===== src/rtl/mmio_io_bridge_if.sv =====
// Processor data-memory port as seen by the MMIO bridge.
// The master drives address/strobes; the slave returns read data and the range hit.
interface mmio_io_bridge_if;
  logic [31:0] addr;
  logic [31:0] wr_data;
  logic        wren;
  logic        rd_en;
  logic [31:0] rd_data;
  logic        io_hit;

  modport master (output addr, wr_data, wren, rd_en, input rd_data, io_hit);
  modport slave  (input addr, wr_data, wren, rd_en, output rd_data, io_hit);
endinterface


===== src/rtl/mmio_io_bridge.sv =====
// MMIO bridge: synchronised (optionally debounced) inputs, writable output registers,
// sticky read-clear change flag. Define MMIO_DEBOUNCE_EN to include the debounce counter.
module mmio_io_bridge #(
  parameter logic [31:0] BASE_ADDR   = 32'd4096,
  parameter int          IN_W        = 16,
  parameter int          OUT_W       = 16,
  parameter int          NUM_OUT     = 2,
  parameter int          SYNC_STAGES = 2,
  parameter int          DB_CYCLES   = 50000
) (
  input  logic                     clock,
  input  logic                     reset,
  mmio_io_bridge_if.slave          bus,
  input  logic [IN_W-1:0]          in_raw,
  output logic [NUM_OUT*OUT_W-1:0] out_bus
);

  // Range compare is done in 33 bits so a base near 2^32 cannot wrap onto low addresses.
  localparam logic [32:0] LO_ADDR  = {1'b0, BASE_ADDR};
  localparam logic [32:0] HI_ADDR  = LO_ADDR + 33'(NUM_OUT + 1);
  localparam logic [31:0] STAT_OFS = 32'(NUM_OUT + 1);

  logic [32:0]     addr_ext;
  logic [31:0]     offset;
  logic            hit;
  logic [IN_W-1:0] sync_p [SYNC_STAGES];
  logic [IN_W-1:0] sync_q;
  logic [IN_W-1:0] stab;
  logic [IN_W-1:0] stab_nxt;
  logic            stab_chg;
  logic            flag;
  logic            stat_clr;
  logic [OUT_W-1:0] out_q [NUM_OUT];
  logic [31:0]     rd;
  logic            unused_wr;

  assign addr_ext   = {1'b0, bus.addr};
  assign hit        = (addr_ext >= LO_ADDR) && (addr_ext <= HI_ADDR);
  assign offset     = bus.addr - BASE_ADDR;
  assign bus.io_hit = hit;
  assign unused_wr  = ^bus.wr_data;

  // Stage: input synchroniser chain
  always_ff @(posedge clock) begin
    if (!reset) begin
      for (int i = 0; i < SYNC_STAGES; i++) sync_p[i] <= '0;
    end else begin
      sync_p[0] <= in_raw;
      for (int i = 1; i < SYNC_STAGES; i++) sync_p[i] <= sync_p[i-1];
    end
  end

  assign sync_q = sync_p[SYNC_STAGES-1];

  // Stage: stable value selection
`ifdef MMIO_DEBOUNCE_EN
  localparam int               CNT_W    = $clog2(DB_CYCLES + 1);
  localparam logic [CNT_W-1:0] CNT_LAST = CNT_W'(DB_CYCLES - 1);

  logic [CNT_W-1:0] cnt;
  logic [CNT_W-1:0] cnt_nxt;

  always_comb begin
    stab_nxt = stab;
    cnt_nxt  = '0;
    if (sync_q != stab) begin
      if (cnt == CNT_LAST) stab_nxt = sync_q;
      else                 cnt_nxt  = cnt + 1'b1;
    end
  end

  always_ff @(posedge clock) begin
    if (!reset) cnt <= '0;
    else        cnt <= cnt_nxt;
  end
`else
  localparam int unused_db_cycles = DB_CYCLES;

  always_comb begin
    stab_nxt = sync_q;
  end
`endif

  assign stab_chg = (stab_nxt != stab);
  assign stat_clr = hit && bus.rd_en && !bus.wren && (offset == STAT_OFS);

  // A change landing with a read-clear wins, so no input edge is ever lost.
  always_ff @(posedge clock) begin
    if (!reset) begin
      stab <= '0;
      flag <= 1'b0;
    end else begin
      stab <= stab_nxt;
      if (stab_chg)      flag <= 1'b1;
      else if (stat_clr) flag <= 1'b0;
    end
  end

  // Stage: output registers
  always_ff @(posedge clock) begin
    if (!reset) begin
      for (int k = 0; k < NUM_OUT; k++) out_q[k] <= '0;
    end else if (hit && bus.wren) begin
      for (int k = 0; k < NUM_OUT; k++) begin
        if (offset == 32'(k + 1)) out_q[k] <= bus.wr_data[OUT_W-1:0];
      end
    end
  end

  for (genvar g = 0; g < NUM_OUT; g++) begin : g_out
    assign out_bus[g*OUT_W +: OUT_W] = out_q[g];
  end

  always_comb begin
    rd = '0;
    if (hit) begin
      if (offset == 32'd0)           rd[IN_W-1:0] = stab;
      else if (offset == STAT_OFS)   rd[0]        = flag;
      for (int k = 0; k < NUM_OUT; k++) begin
        if (offset == 32'(k + 1)) rd[OUT_W-1:0] = out_q[k];
      end
    end
  end

  assign bus.rd_data = rd;

endmodule

===== src/flat_wrapper.sv =====
// flat-port wrapper written by rule: the top's interface ports become plain ports
module mmio_io_bridge_flat 
#(
  parameter logic [31:0] BASE_ADDR   = 32'd4096,
  parameter int          IN_W        = 16,
  parameter int          OUT_W       = 16,
  parameter int          NUM_OUT     = 2,
  parameter int          SYNC_STAGES = 2,
  parameter int          DB_CYCLES   = 50000
)
  (clock, reset, in_raw, out_bus, bus_addr, bus_wr_data, bus_wren, bus_rd_en, bus_rd_data, bus_io_hit);
  mmio_io_bridge_if bus_i ();
  input  logic clock;
  input  logic reset;
  input  logic [IN_W-1:0] in_raw;
  output logic [NUM_OUT*OUT_W-1:0] out_bus;
  input wire logic [$bits(bus_i.addr)-1:0] bus_addr;
  input wire logic [$bits(bus_i.wr_data)-1:0] bus_wr_data;
  input wire logic [$bits(bus_i.wren)-1:0] bus_wren;
  input wire logic [$bits(bus_i.rd_en)-1:0] bus_rd_en;
  output wire logic [$bits(bus_i.rd_data)-1:0] bus_rd_data;
  output wire logic [$bits(bus_i.io_hit)-1:0] bus_io_hit;
  assign bus_i.addr = bus_addr;
  assign bus_i.wr_data = bus_wr_data;
  assign bus_i.wren = bus_wren;
  assign bus_i.rd_en = bus_rd_en;
  assign bus_rd_data = bus_i.rd_data;
  assign bus_io_hit = bus_i.io_hit;
  mmio_io_bridge #(.BASE_ADDR(BASE_ADDR), .IN_W(IN_W), .OUT_W(OUT_W), .NUM_OUT(NUM_OUT), .SYNC_STAGES(SYNC_STAGES), .DB_CYCLES(DB_CYCLES)) u_core (.clock(clock), .reset(reset), .bus(bus_i), .in_raw(in_raw), .out_bus(out_bus));
endmodule

===== config.mk =====
export PLATFORM = ihp-sg13g2
export DESIGN_NAME = mmio_io_bridge_flat
export DESIGN_NICKNAME = d
export VERILOG_FILES = /design/src/rtl/mmio_io_bridge_if.sv /design/src/rtl/mmio_io_bridge.sv /design/src/flat_wrapper.sv
export SDC_FILE = /design/constraint.sdc
export NUM_CORES = 1
export LEC_CHECK = 0
export BUFFER_PORTS_ARGS = -buffer_cell sg13g2_buf_4
export CAP_MARGIN = 30
export CORE_ASPECT_RATIO = 1.1
export CORE_MARGIN = 17
export CORE_UTILIZATION = 30
export CTS_CLUSTER_DIAMETER = 120
export CTS_CLUSTER_SIZE = 7
export DETAILED_ROUTE_END_ITERATION = 6
export HOLD_SLACK_MARGIN = 0.05
export PLACE_DENSITY = 0.61
export SKIP_CTS_REPAIR_TIMING = 1
export SLEW_MARGIN = 20
export SYNTH_ARGS = -nofsm -noshare
export SYNTH_HDL_FRONTEND = slang
export SYNTH_SLANG_ARGS = --single-unit

===== constraint.sdc =====
create_clock -name clock -period 2.05 [get_ports clock]
set_input_delay 0.3075 -clock clock [delete_from_list [all_inputs] [get_ports clock]]
set_output_delay 0.3075 -clock clock [all_outputs]
set_load 0.03 [all_outputs]

==> results.toml, run 1 <==
[synthesis]
ys.flop_type = "dfrbpq_1"
synth_top_area_share_pct = 57.01
synth.avg_cell_area_um2 = 18.36
netlist_area_um2 = 6960
yosys_warnings = 1
ys_ff_latch = 81
synth_most_common_cell = "dfrbpq_1"
yosysSeqAreaShare_pct = 57.01
netlist.top_cell.by_area = "dfrbpq_1"
syn_inst = 379
synth_area_leaders = "dfrbpq_1 57%, and2_1 10%, mux2_1 8.3%"
ys_types = 26
synth_common_cells = "81 x dfrbpq_1, 80 x and2_1, 48 x nand2_1"

[detailed_routing]
viasPerCell = 4.754
via_count = 2952
wl_per_cell_um = 23.16
routed.top_layer = "Metal4"
metal3WireLength_mm = 6.198
ant_nets = 0
metal2_length_mm = 8.058
drtIter0Drc = 96
dr_wl_metal4_um = 124
firstDrtPassIters = 4
wl_mm = 14.38
drc = 0

[setup_path]
crit_path_end_kind = "output port"
crit_top_cell = "buf_4"
cp-start-kind = "input pin"
worstPathCellList = "buf_4 -> nor4_2 -> nand4_1 -> or2_1 -> or3_1 -> buf_2 -> o21ai_1 -> buf_4"
cp.arrival_ps = 1530
path_class = "input pin to output port"
cp_slowest_cell = "or3_1"
critPathMaxStageDelay_ps = 240
rrSetupSlack_ps = 1160
crit_required_ps = 1740
cp_max_fo = 8

[floorplanning]
start_util_pct = 31.08
die_area_um2 = 34720
die_x_um = 179.2
coreArea_um2 = 22390
n_tap_cell = 0
num_rows = 41
ios = 149
die_y_um = 193.8

[grt]
antenna_found_initial = 0
grt_pass1_vias = 3315
grt_overflow = 0
grt_first_pass_wirelength_mm = 22.41
grt_max_degree = 17
grt_use_total_pct = 5.872

[placed_design]
io_buffer_count = 116
place_congestion = 0.5247
hpwl_mm = 11.95

[sta]
max_freq_mhz = 543.9
tightestPinTransition_ps = 445.3
post-route-period-util_pct = 89.69
maxSlewViolCount = 0
rsz0062_at_grt = "no"
min_period_ps = 1839
max-slew-margin-rel_pct = 82.24
tns_ps = 0
hold_violations = 0
setup_viol = 0
fanout_violations = 1
clock_skew_ps = 5.538

[finish]
antennaDiodeCount = 0
final_util_pct = 45.32
layout.nets = 692
fillers = 1343
seqCellArea_um2 = 3968
multi_input_area_um2 = 2600
drive_gt1_share_pct = 23.19
syn_to_final_growth_pct = 45.80

[power]
power_density_nw_per_um2 = 402.3
cellLeakagePower_nw = 836.1
irDropWorstVdd_mv = 4.737

[clock_tree]
clk_path_buf_depth = 2
cts_tree = "built"
ctsHtreeMaxLevel = 4
clk-insertion-delay-late_ps = 300
cts_buffers = 17
cts_sinks = 81
cts_root_buf = "buf_8"
path_clk_slew_ps = 30

[run_status]
status = "complete, but fails checks"
violations = "max-fanout violations"

[run]
cap_viol_max_count = 0

[hold_path]
hold_path.class = "input pin to flip-flop"
-- logic make-up after synthesis --
kind of cell    count (synthesis)  synth area share, %
compound gates                 35                4.614
simple gates                  160                20.86
other cells                     2               0.2086
buf+inv                        52                5.422
flops                          81                57.01
mux                            32                8.342
xor+xnor                       17                3.545
-- layout by cell type, fill, tap and decap left out, drive strengths merged --
cell type / netlist / final
nand3: 1 / 1
mux2: 32 / 32
xor2: 17 / 17
and2: 80 / 80
nor2: 4 / 4
tiehi: 1 / 81
nand4: 3 / 3
buf: 33 / 165
nand2b: 1 / 1
nor2b: 2 / 2
nand2: 48 / 48
dfrbpq: 81 / 81
o21ai: 32 / 32
or3: 1 / 1
a21oi: 2 / 2
tielo: 1 / 16
nor3: 4 / 4
inv: 19 / 34
nor4: 12 / 12
a21o: 1 / 1
nand3b: 1 / 1
and4: 1 / 1
or2: 2 / 2
-- layout make-up --
type / count / share of cell area (%)
timing repair buffer: 148 / 19.13
tie: 97 / 6.937
inverter: 19 / 1.019
multi-input combinational: 244 / 25.62
clock inverter: 15 / 0.8046
sequential: 81 / 39.10
clock buffer: 17 / 7.384
-- where the power goes --
| group | internal [mW] | switching, mW |
|---|---|---|
| registers | 2.18 | 0.0106 |
| logic | 0.0912 | 0.0894 |
| clock network | 1.19 | 0.524 |
| total | 3.46 | 0.624 |
-- registers in the layout (all words and copies together) (netlist names) --
signal	flops
u_core.out_q	32
u_core.sync_p	32
u_core.stab	16
u_core.flag	1
-- layer usage --
layer	track usage, %	vias to the layer above
Metal5	0	-
Metal1	-	1654
Metal2	15.04	1271
Metal3	9.084	27
Metal4	0	0
-- stage by stage --
step	power, mW	setup slack (ps)	instance area [um2]	hold WS (ps)	cells
3_5_place_dp	2.386	180.6	9317	251.6	589
6_report	4.083	211.4	10150	166.3	621
2_1_floorplan	2.294	227.1	7650	249.0	474
4_1_cts	4.120	176.9	10150	148.8	621
3_3_place_gp	2.383	198.4	9317	252.7	589
5_1_grt	4.218	80.84	10150	133.2	621
-- path summary, 6_finish.rpt --
check | endpoint | startpoint | cells past startpoint
max | bus_rd_data[9] | bus_addr[18] | 8
min | u_core.sync_p[0][10] | in_raw[10] | 2
max reg2reg | u_core.flag | u_core.stab[12] | 4
min reg2reg | u_core.sync_p[0][19] | u_core.sync_p[0][3] | 1
-- critical path: cells and delay by family --
| kind | cells | cell delay, ps |
|---|---|---|
| AO/OA/AOI/OAI | 1 | 120 |
| AND/OR/NAND/NOR | 4 | 730 |
| buffers and inverters | 3 | 360 |
Note: power is estimated with default switching activity, not from simulation.
==> inputs of run 2 (changes only) <==
--- a/config.mk
+++ b/config.mk
@@ -7,9 +7,10 @@
 export LEC_CHECK = 0
 export BUFFER_PORTS_ARGS = -buffer_cell sg13g2_buf_4
 export CAP_MARGIN = 30
-export CORE_ASPECT_RATIO = 1.1
+export CORE_ASPECT_RATIO = 1.25
 export CORE_MARGIN = 17
 export CORE_UTILIZATION = 30
+export CTS_BUF_LIST = sg13g2_buf_8
 export CTS_CLUSTER_DIAMETER = 120
 export CTS_CLUSTER_SIZE = 7
 export DETAILED_ROUTE_END_ITERATION = 6
==> run 2 against run 1 <==
The run still ends with max-fanout violations unresolved. Combinational power barely moved. Worst hold slack better by 64 ps. Total power shrank 16%. Core utilization decreased by 2.0 points. Clock skew is 0.83 ps lower. Final cell count is the same. Sequential power barely moved. Cell area shrank 3.5%. Fmax decreased by 1.8%. Worst setup slack lost 33 ps. Highest routed layer unchanged.
==> results.toml, run 2 (synthesis gave the netlist of run 1 again) <==
[power]
pwr-share-seq_pct = 64.0
swShare_pct = 15.35
switchingPower_mw = 0.5249
clkPwrFrac_pct = 30.8
cellLeakagePower_nw = 856.2
power.total_mw = 3.419
power_density_nw_per_um2 = 349.0
irDropWorstVdd_mv = 3.490
combPwrFrac_pct = 5.2
p_int_mw = 2.894

[clock_tree]
cts_sinks = 81
clk_path_buf_depth = 2
path_clk_slew_ps = 30
cts_root_buf = "buf_8"
cts_buffers = 17
clk-insertion-delay-late_ps = 230
ctsHtreeMaxLevel = 4
cts_tree = "built"

[detailed_routing]
viasPerCell = 4.742
firstDrtPassIters = 4
via_count = 2945
wl_mm = 13.95
ant_nets = 0
drtIter0Drc = 126
wl_per_cell_um = 22.46
drc = 0

[floorplanning]
die_area_um2 = 34780
num_rows = 44
n_tap_cell = 0
die_y_um = 204.3
coreArea_um2 = 22590
ios = 149
die_x_um = 170.2
start_util_pct = 30.81

[finish]
drive_gt1_share_pct = 23.03
final_cell_mix = "116 x buf_4, 81 x dfrbpq_1, 81 x tiehi, 80 x and2_1, 48 x nand2_1"
syn_to_final_growth_pct = 40.77
reg_top3 = "u_core.out_q (32), u_core.sync_p (32), u_core.stab (16)"
layout.nets = 692
antennaDiodeCount = 0
final_common_cell = "buf_4"

[grt]
antenna_found_initial = 0
grt_util_metal4_pct = 0
grt_busiest_layer = "Metal2"
grt_util_metal2_pct = 14.62
grt_pass1_vias = 3133
grt.metal3_usage_pct = 8.238
grt_use_total_pct = 5.551
grt_max_degree = 17
grt_first_pass_wirelength_mm = 21.46
grt_overflow = 0

[sta]
tightestPinTransition_ps = 446.9
clock_skew_ps = 4.704
post-route-period-util_pct = 91.30
max-slew-margin-rel_pct = 82.18
rsz0062_at_grt = "no"
setup_ws_ps = 178.4
maxSlewViolCount = 0
max_freq_mhz = 534.3
fanout_violations = 1
setup_viol = 0
tns_ps = 0
hold_violations = 0
min_period_ps = 1872

[run_status]
violations = "max-fanout violations"
status = "complete, but fails checks"

[setup_path]
path_class = "input pin to output port"
cp_max_fo = 6
critPathMaxStageDelay_ps = 250
cp.arrival_ps = 1560
crit_required_ps = 1740
crit_start = "bus_addr[18]"
r2r_start = "u_core.stab[12]"
cp-start-kind = "input pin"
worstPathCellList = "buf_4 -> nor4_2 -> nand4_1 -> or2_1 -> or3_1 -> buf_1 -> o21ai_1 -> buf_4"
cp_slowest_cell = "or3_1"
crit_top_cell = "buf_4"
crit_path_end_kind = "output port"

[placed_design]
io_buffer_count = 116
hpwl_mm = 11.72
pre_cts_ws_ps = 161.6
place_congestion = 0.5182

[hold_path]
hold_path.class = "input pin to flip-flop"
hp-start = "in_raw[12]"

[run]
cap_viol_max_count = 0
==> run 2: metal layers <==
metal   wire length [um]  up-vias
Metal1                 -     1659
Metal2              8038     1257
Metal3              5799       29
Metal4               110        0
Metal5                 0        -
==> run 2: final timing paths <==
check	endpoint	slack, ps	cells past startpoint
worst max-delay path	bus_rd_data[1]	180	8
worst max register to register	u_core.flag	1100	4
worst min-delay path	u_core.sync_p[0][12]	230	2
worst min register to register	u_core.sync_p[0][20]	260	1
==> run 2: critical path, delay by kind of cell <==
family | cells | cell delay [ps]
and+or+nand+nor | 4 | 760
buffers and inverters | 3 | 360
AOI/OAI and AO/OA | 1 | 140
==> run 2: cell type report <==
class                   instances  area (um2)
tie cells                      97       704.0
flip-flops and latches         81        3968
inverters                      19       103.4
clock inverters                15       81.65
repair buffers                148        1940
fillers                      1385       12800
clock buffers                  17       401.0
multi-input cells             244        2600
==> run 2: power groups by stage <==
stage / Clock, mW / Sequential [mW] / Combinational, mW
global placement: 0 / 2.21 / 0.174
CTS: 1.08 / 2.19 / 0.178
global route: 1.15 / 2.19 / 0.199
floorplan: 0 / 2.20 / 0.0895
detailed placement: 0 / 2.21 / 0.177
finish: 1.05 / 2.19 / 0.179
==> run 2: per-stage QoR <==
step	cells	utilization, %	hold slack [ps]	instance area, um2
2_1_floorplan	474	-	249.0	7650
3_3_place_gp	589	41.23	252.0	9315
3_5_place_dp	589	41.23	251.9	9315
4_1_cts	621	43.37	214.6	9798
5_1_grt	621	43.37	199.2	9798
6_report	621	43.37	230.5	9798
==> inputs of run 3 (changes only) <==
--- a/config.mk
+++ b/config.mk
@@ -9,15 +9,14 @@
 export CAP_MARGIN = 30
 export CORE_ASPECT_RATIO = 1.25
 export CORE_MARGIN = 17
-export CORE_UTILIZATION = 30
+export CORE_UTILIZATION = 52
 export CTS_BUF_LIST = sg13g2_buf_8
 export CTS_CLUSTER_DIAMETER = 120
 export CTS_CLUSTER_SIZE = 7
 export DETAILED_ROUTE_END_ITERATION = 6
 export HOLD_SLACK_MARGIN = 0.05
-export PLACE_DENSITY = 0.61
+export PLACE_DENSITY = 0.92
 export SKIP_CTS_REPAIR_TIMING = 1
-export SLEW_MARGIN = 20
 export SYNTH_ARGS = -nofsm -noshare
 export SYNTH_HDL_FRONTEND = slang
 export SYNTH_SLANG_ARGS = --single-unit
==> run 3 against run 2 <==
The run still ends with max-fanout violations unresolved. Via count grew 3.2%. Final cell count down 0.32%. Largest power group unchanged. Critical path type unchanged. Cell area about the same.
==> results.toml, run 3 (synthesis gave the netlist of run 1 again) <==
[setup_path]
path_class = "input pin to output port"
cp-start-kind = "input pin"
crit_required_ps = 1740
crit_top_cell = "buf_4"
cp_slowest_cell = "or3_1"
rrSetupSlack_ps = 1110
cp_max_fo = 8
worstPathCellList = "buf_4 -> nor4_2 -> nand4_1 -> or2_1 -> or3_1 -> buf_2 -> o21ai_1 -> buf_4"
critPathMaxStageDelay_ps = 230
cp.arrival_ps = 1530
cp_top_family = "simple AND/OR/NAND/NOR gates"
crit_buf_inv = 3
crit_path_end_kind = "output port"

[grt]
antenna_found_initial = 0
grt_max_degree = 17
grt_use_total_pct = 8.830
grt_overflow = 0
grt_pass1_vias = 3121
grt_first_pass_wirelength_mm = 21.78

[detailed_routing]
wl_per_cell_um = 22.49
drtIter0Drc = 111
ant_nets = 0
viasPerCell = 4.911
drc = 0
via_count = 3040
wl_mm = 13.92
firstDrtPassIters = 4

[sta]
max-slew-margin-rel_pct = 81.59
hold_violations = 0
maxSlewViolCount = 0
max_freq_mhz = 543.5
rsz0062_at_grt = "no"
tns_ps = 0
tightestPinTransition_ps = 461.6
post-route-period-util_pct = 89.75
clock_skew_ps = 4.414
setup_viol = 0
min_period_ps = 1840
fanout_violations = 1

[placed_design]
hpwl_mm = 11.50
place_congestion = 0.5595
placedCellCount = 587
io_buffer_count = 116

[finish]
final_util_pct = 76.10
layout.nets = 690
seqCellArea_um2 = 3968
final_common_cell = "buf_4"
reg_top3 = "u_core.out_q (32), u_core.sync_p (32), u_core.stab (16)"
drive_gt1_share_pct = 22.94
multi_input_area_um2 = 2600
final_cell_mix = "116 x buf_4, 81 x dfrbpq_1, 81 x tiehi, 80 x and2_1, 48 x nand2_1"
antennaDiodeCount = 0
fillers = 553
instances_no_fill = 619
syn_to_final_growth_pct = 40.75

[clock_tree]
cts_sinks = 81
cts_buffers = 17
clk_path_buf_depth = 2
clk-insertion-delay-late_ps = 230
path_clk_slew_ps = 30
cts_root_buf = "buf_8"
cts_tree = "built"
ctsHtreeMaxLevel = 4

[floorplanning]
die_area_um2 = 22460
ios = 149
die_x_um = 137.5
die_y_um = 163.4
coreArea_um2 = 12870
n_tap_cell = 0
start_util_pct = 54.07
num_rows = 33

[hold_path]
hold_path.class = "input pin to flip-flop"

[run_status]
status = "complete, but fails checks"
violations = "max-fanout violations"

[power]
cellLeakagePower_nw = 266.6
irDropWorstVdd_mv = 3.904
power.total_mw = 3.408
power_density_nw_per_um2 = 347.9

[run]
cap_viol_max_count = 0
-- run 3: final cells by class --
| type | instances | share of cell area (%) |
|---|---|---|
| clock inverter | 15 | 0.8335 |
| inverter | 19 | 1.056 |
| clock buffer | 17 | 4.093 |
| sequential | 81 | 40.51 |
| timing repair buffer | 146 | 19.78 |
| multi-input combinational | 244 | 26.54 |
| tie | 97 | 7.187 |
-- run 3: worst reg2reg max path: stages (launching register included) --
cell and delay, ps:
dfrbpq_1 200, xor2_1 130, nor4_1 190, nand4_1 170
a21o_1 140
-- run 3: metal layers --
metal,global-route usage (%),vias to the layer above,routed length [um]
Metal4,0.02125,0,284
Metal3,11.83,54,5264
Metal2,25.46,1333,8373
Metal5,0,-,0
Metal1,-,1653,-
-- run 3: power breakdown --
part           internal [mW]  total, mW  switching [mW]
Sequential              2.18       2.19          0.0113
Combinational         0.0909      0.181          0.0902
Clock                  0.625       1.04           0.412
-- run 3: final timing paths --
check                                            end           startpoint  cells past startpoint
worst max-delay path                 bus_rd_data[11]         bus_addr[30]                      8
worst max register to register           u_core.flag       u_core.stab[8]                      4
worst min register to register  u_core.sync_p[0][25]  u_core.sync_p[0][9]                      1
worst min-delay path            u_core.sync_p[0][12]           in_raw[12]                      2
-- run 3: through the flow --
stage	hold WS, ps	worst slack (ps)	cell area (um2)
final	233.8	210.1	9796
after global routing	205.7	109.7	9796
after CTS	221.4	227.9	9796
after detailed placement	251.4	231.3	9313
after global placement	250.4	246.2	9313
after floorplan	249.0	227.1	7650
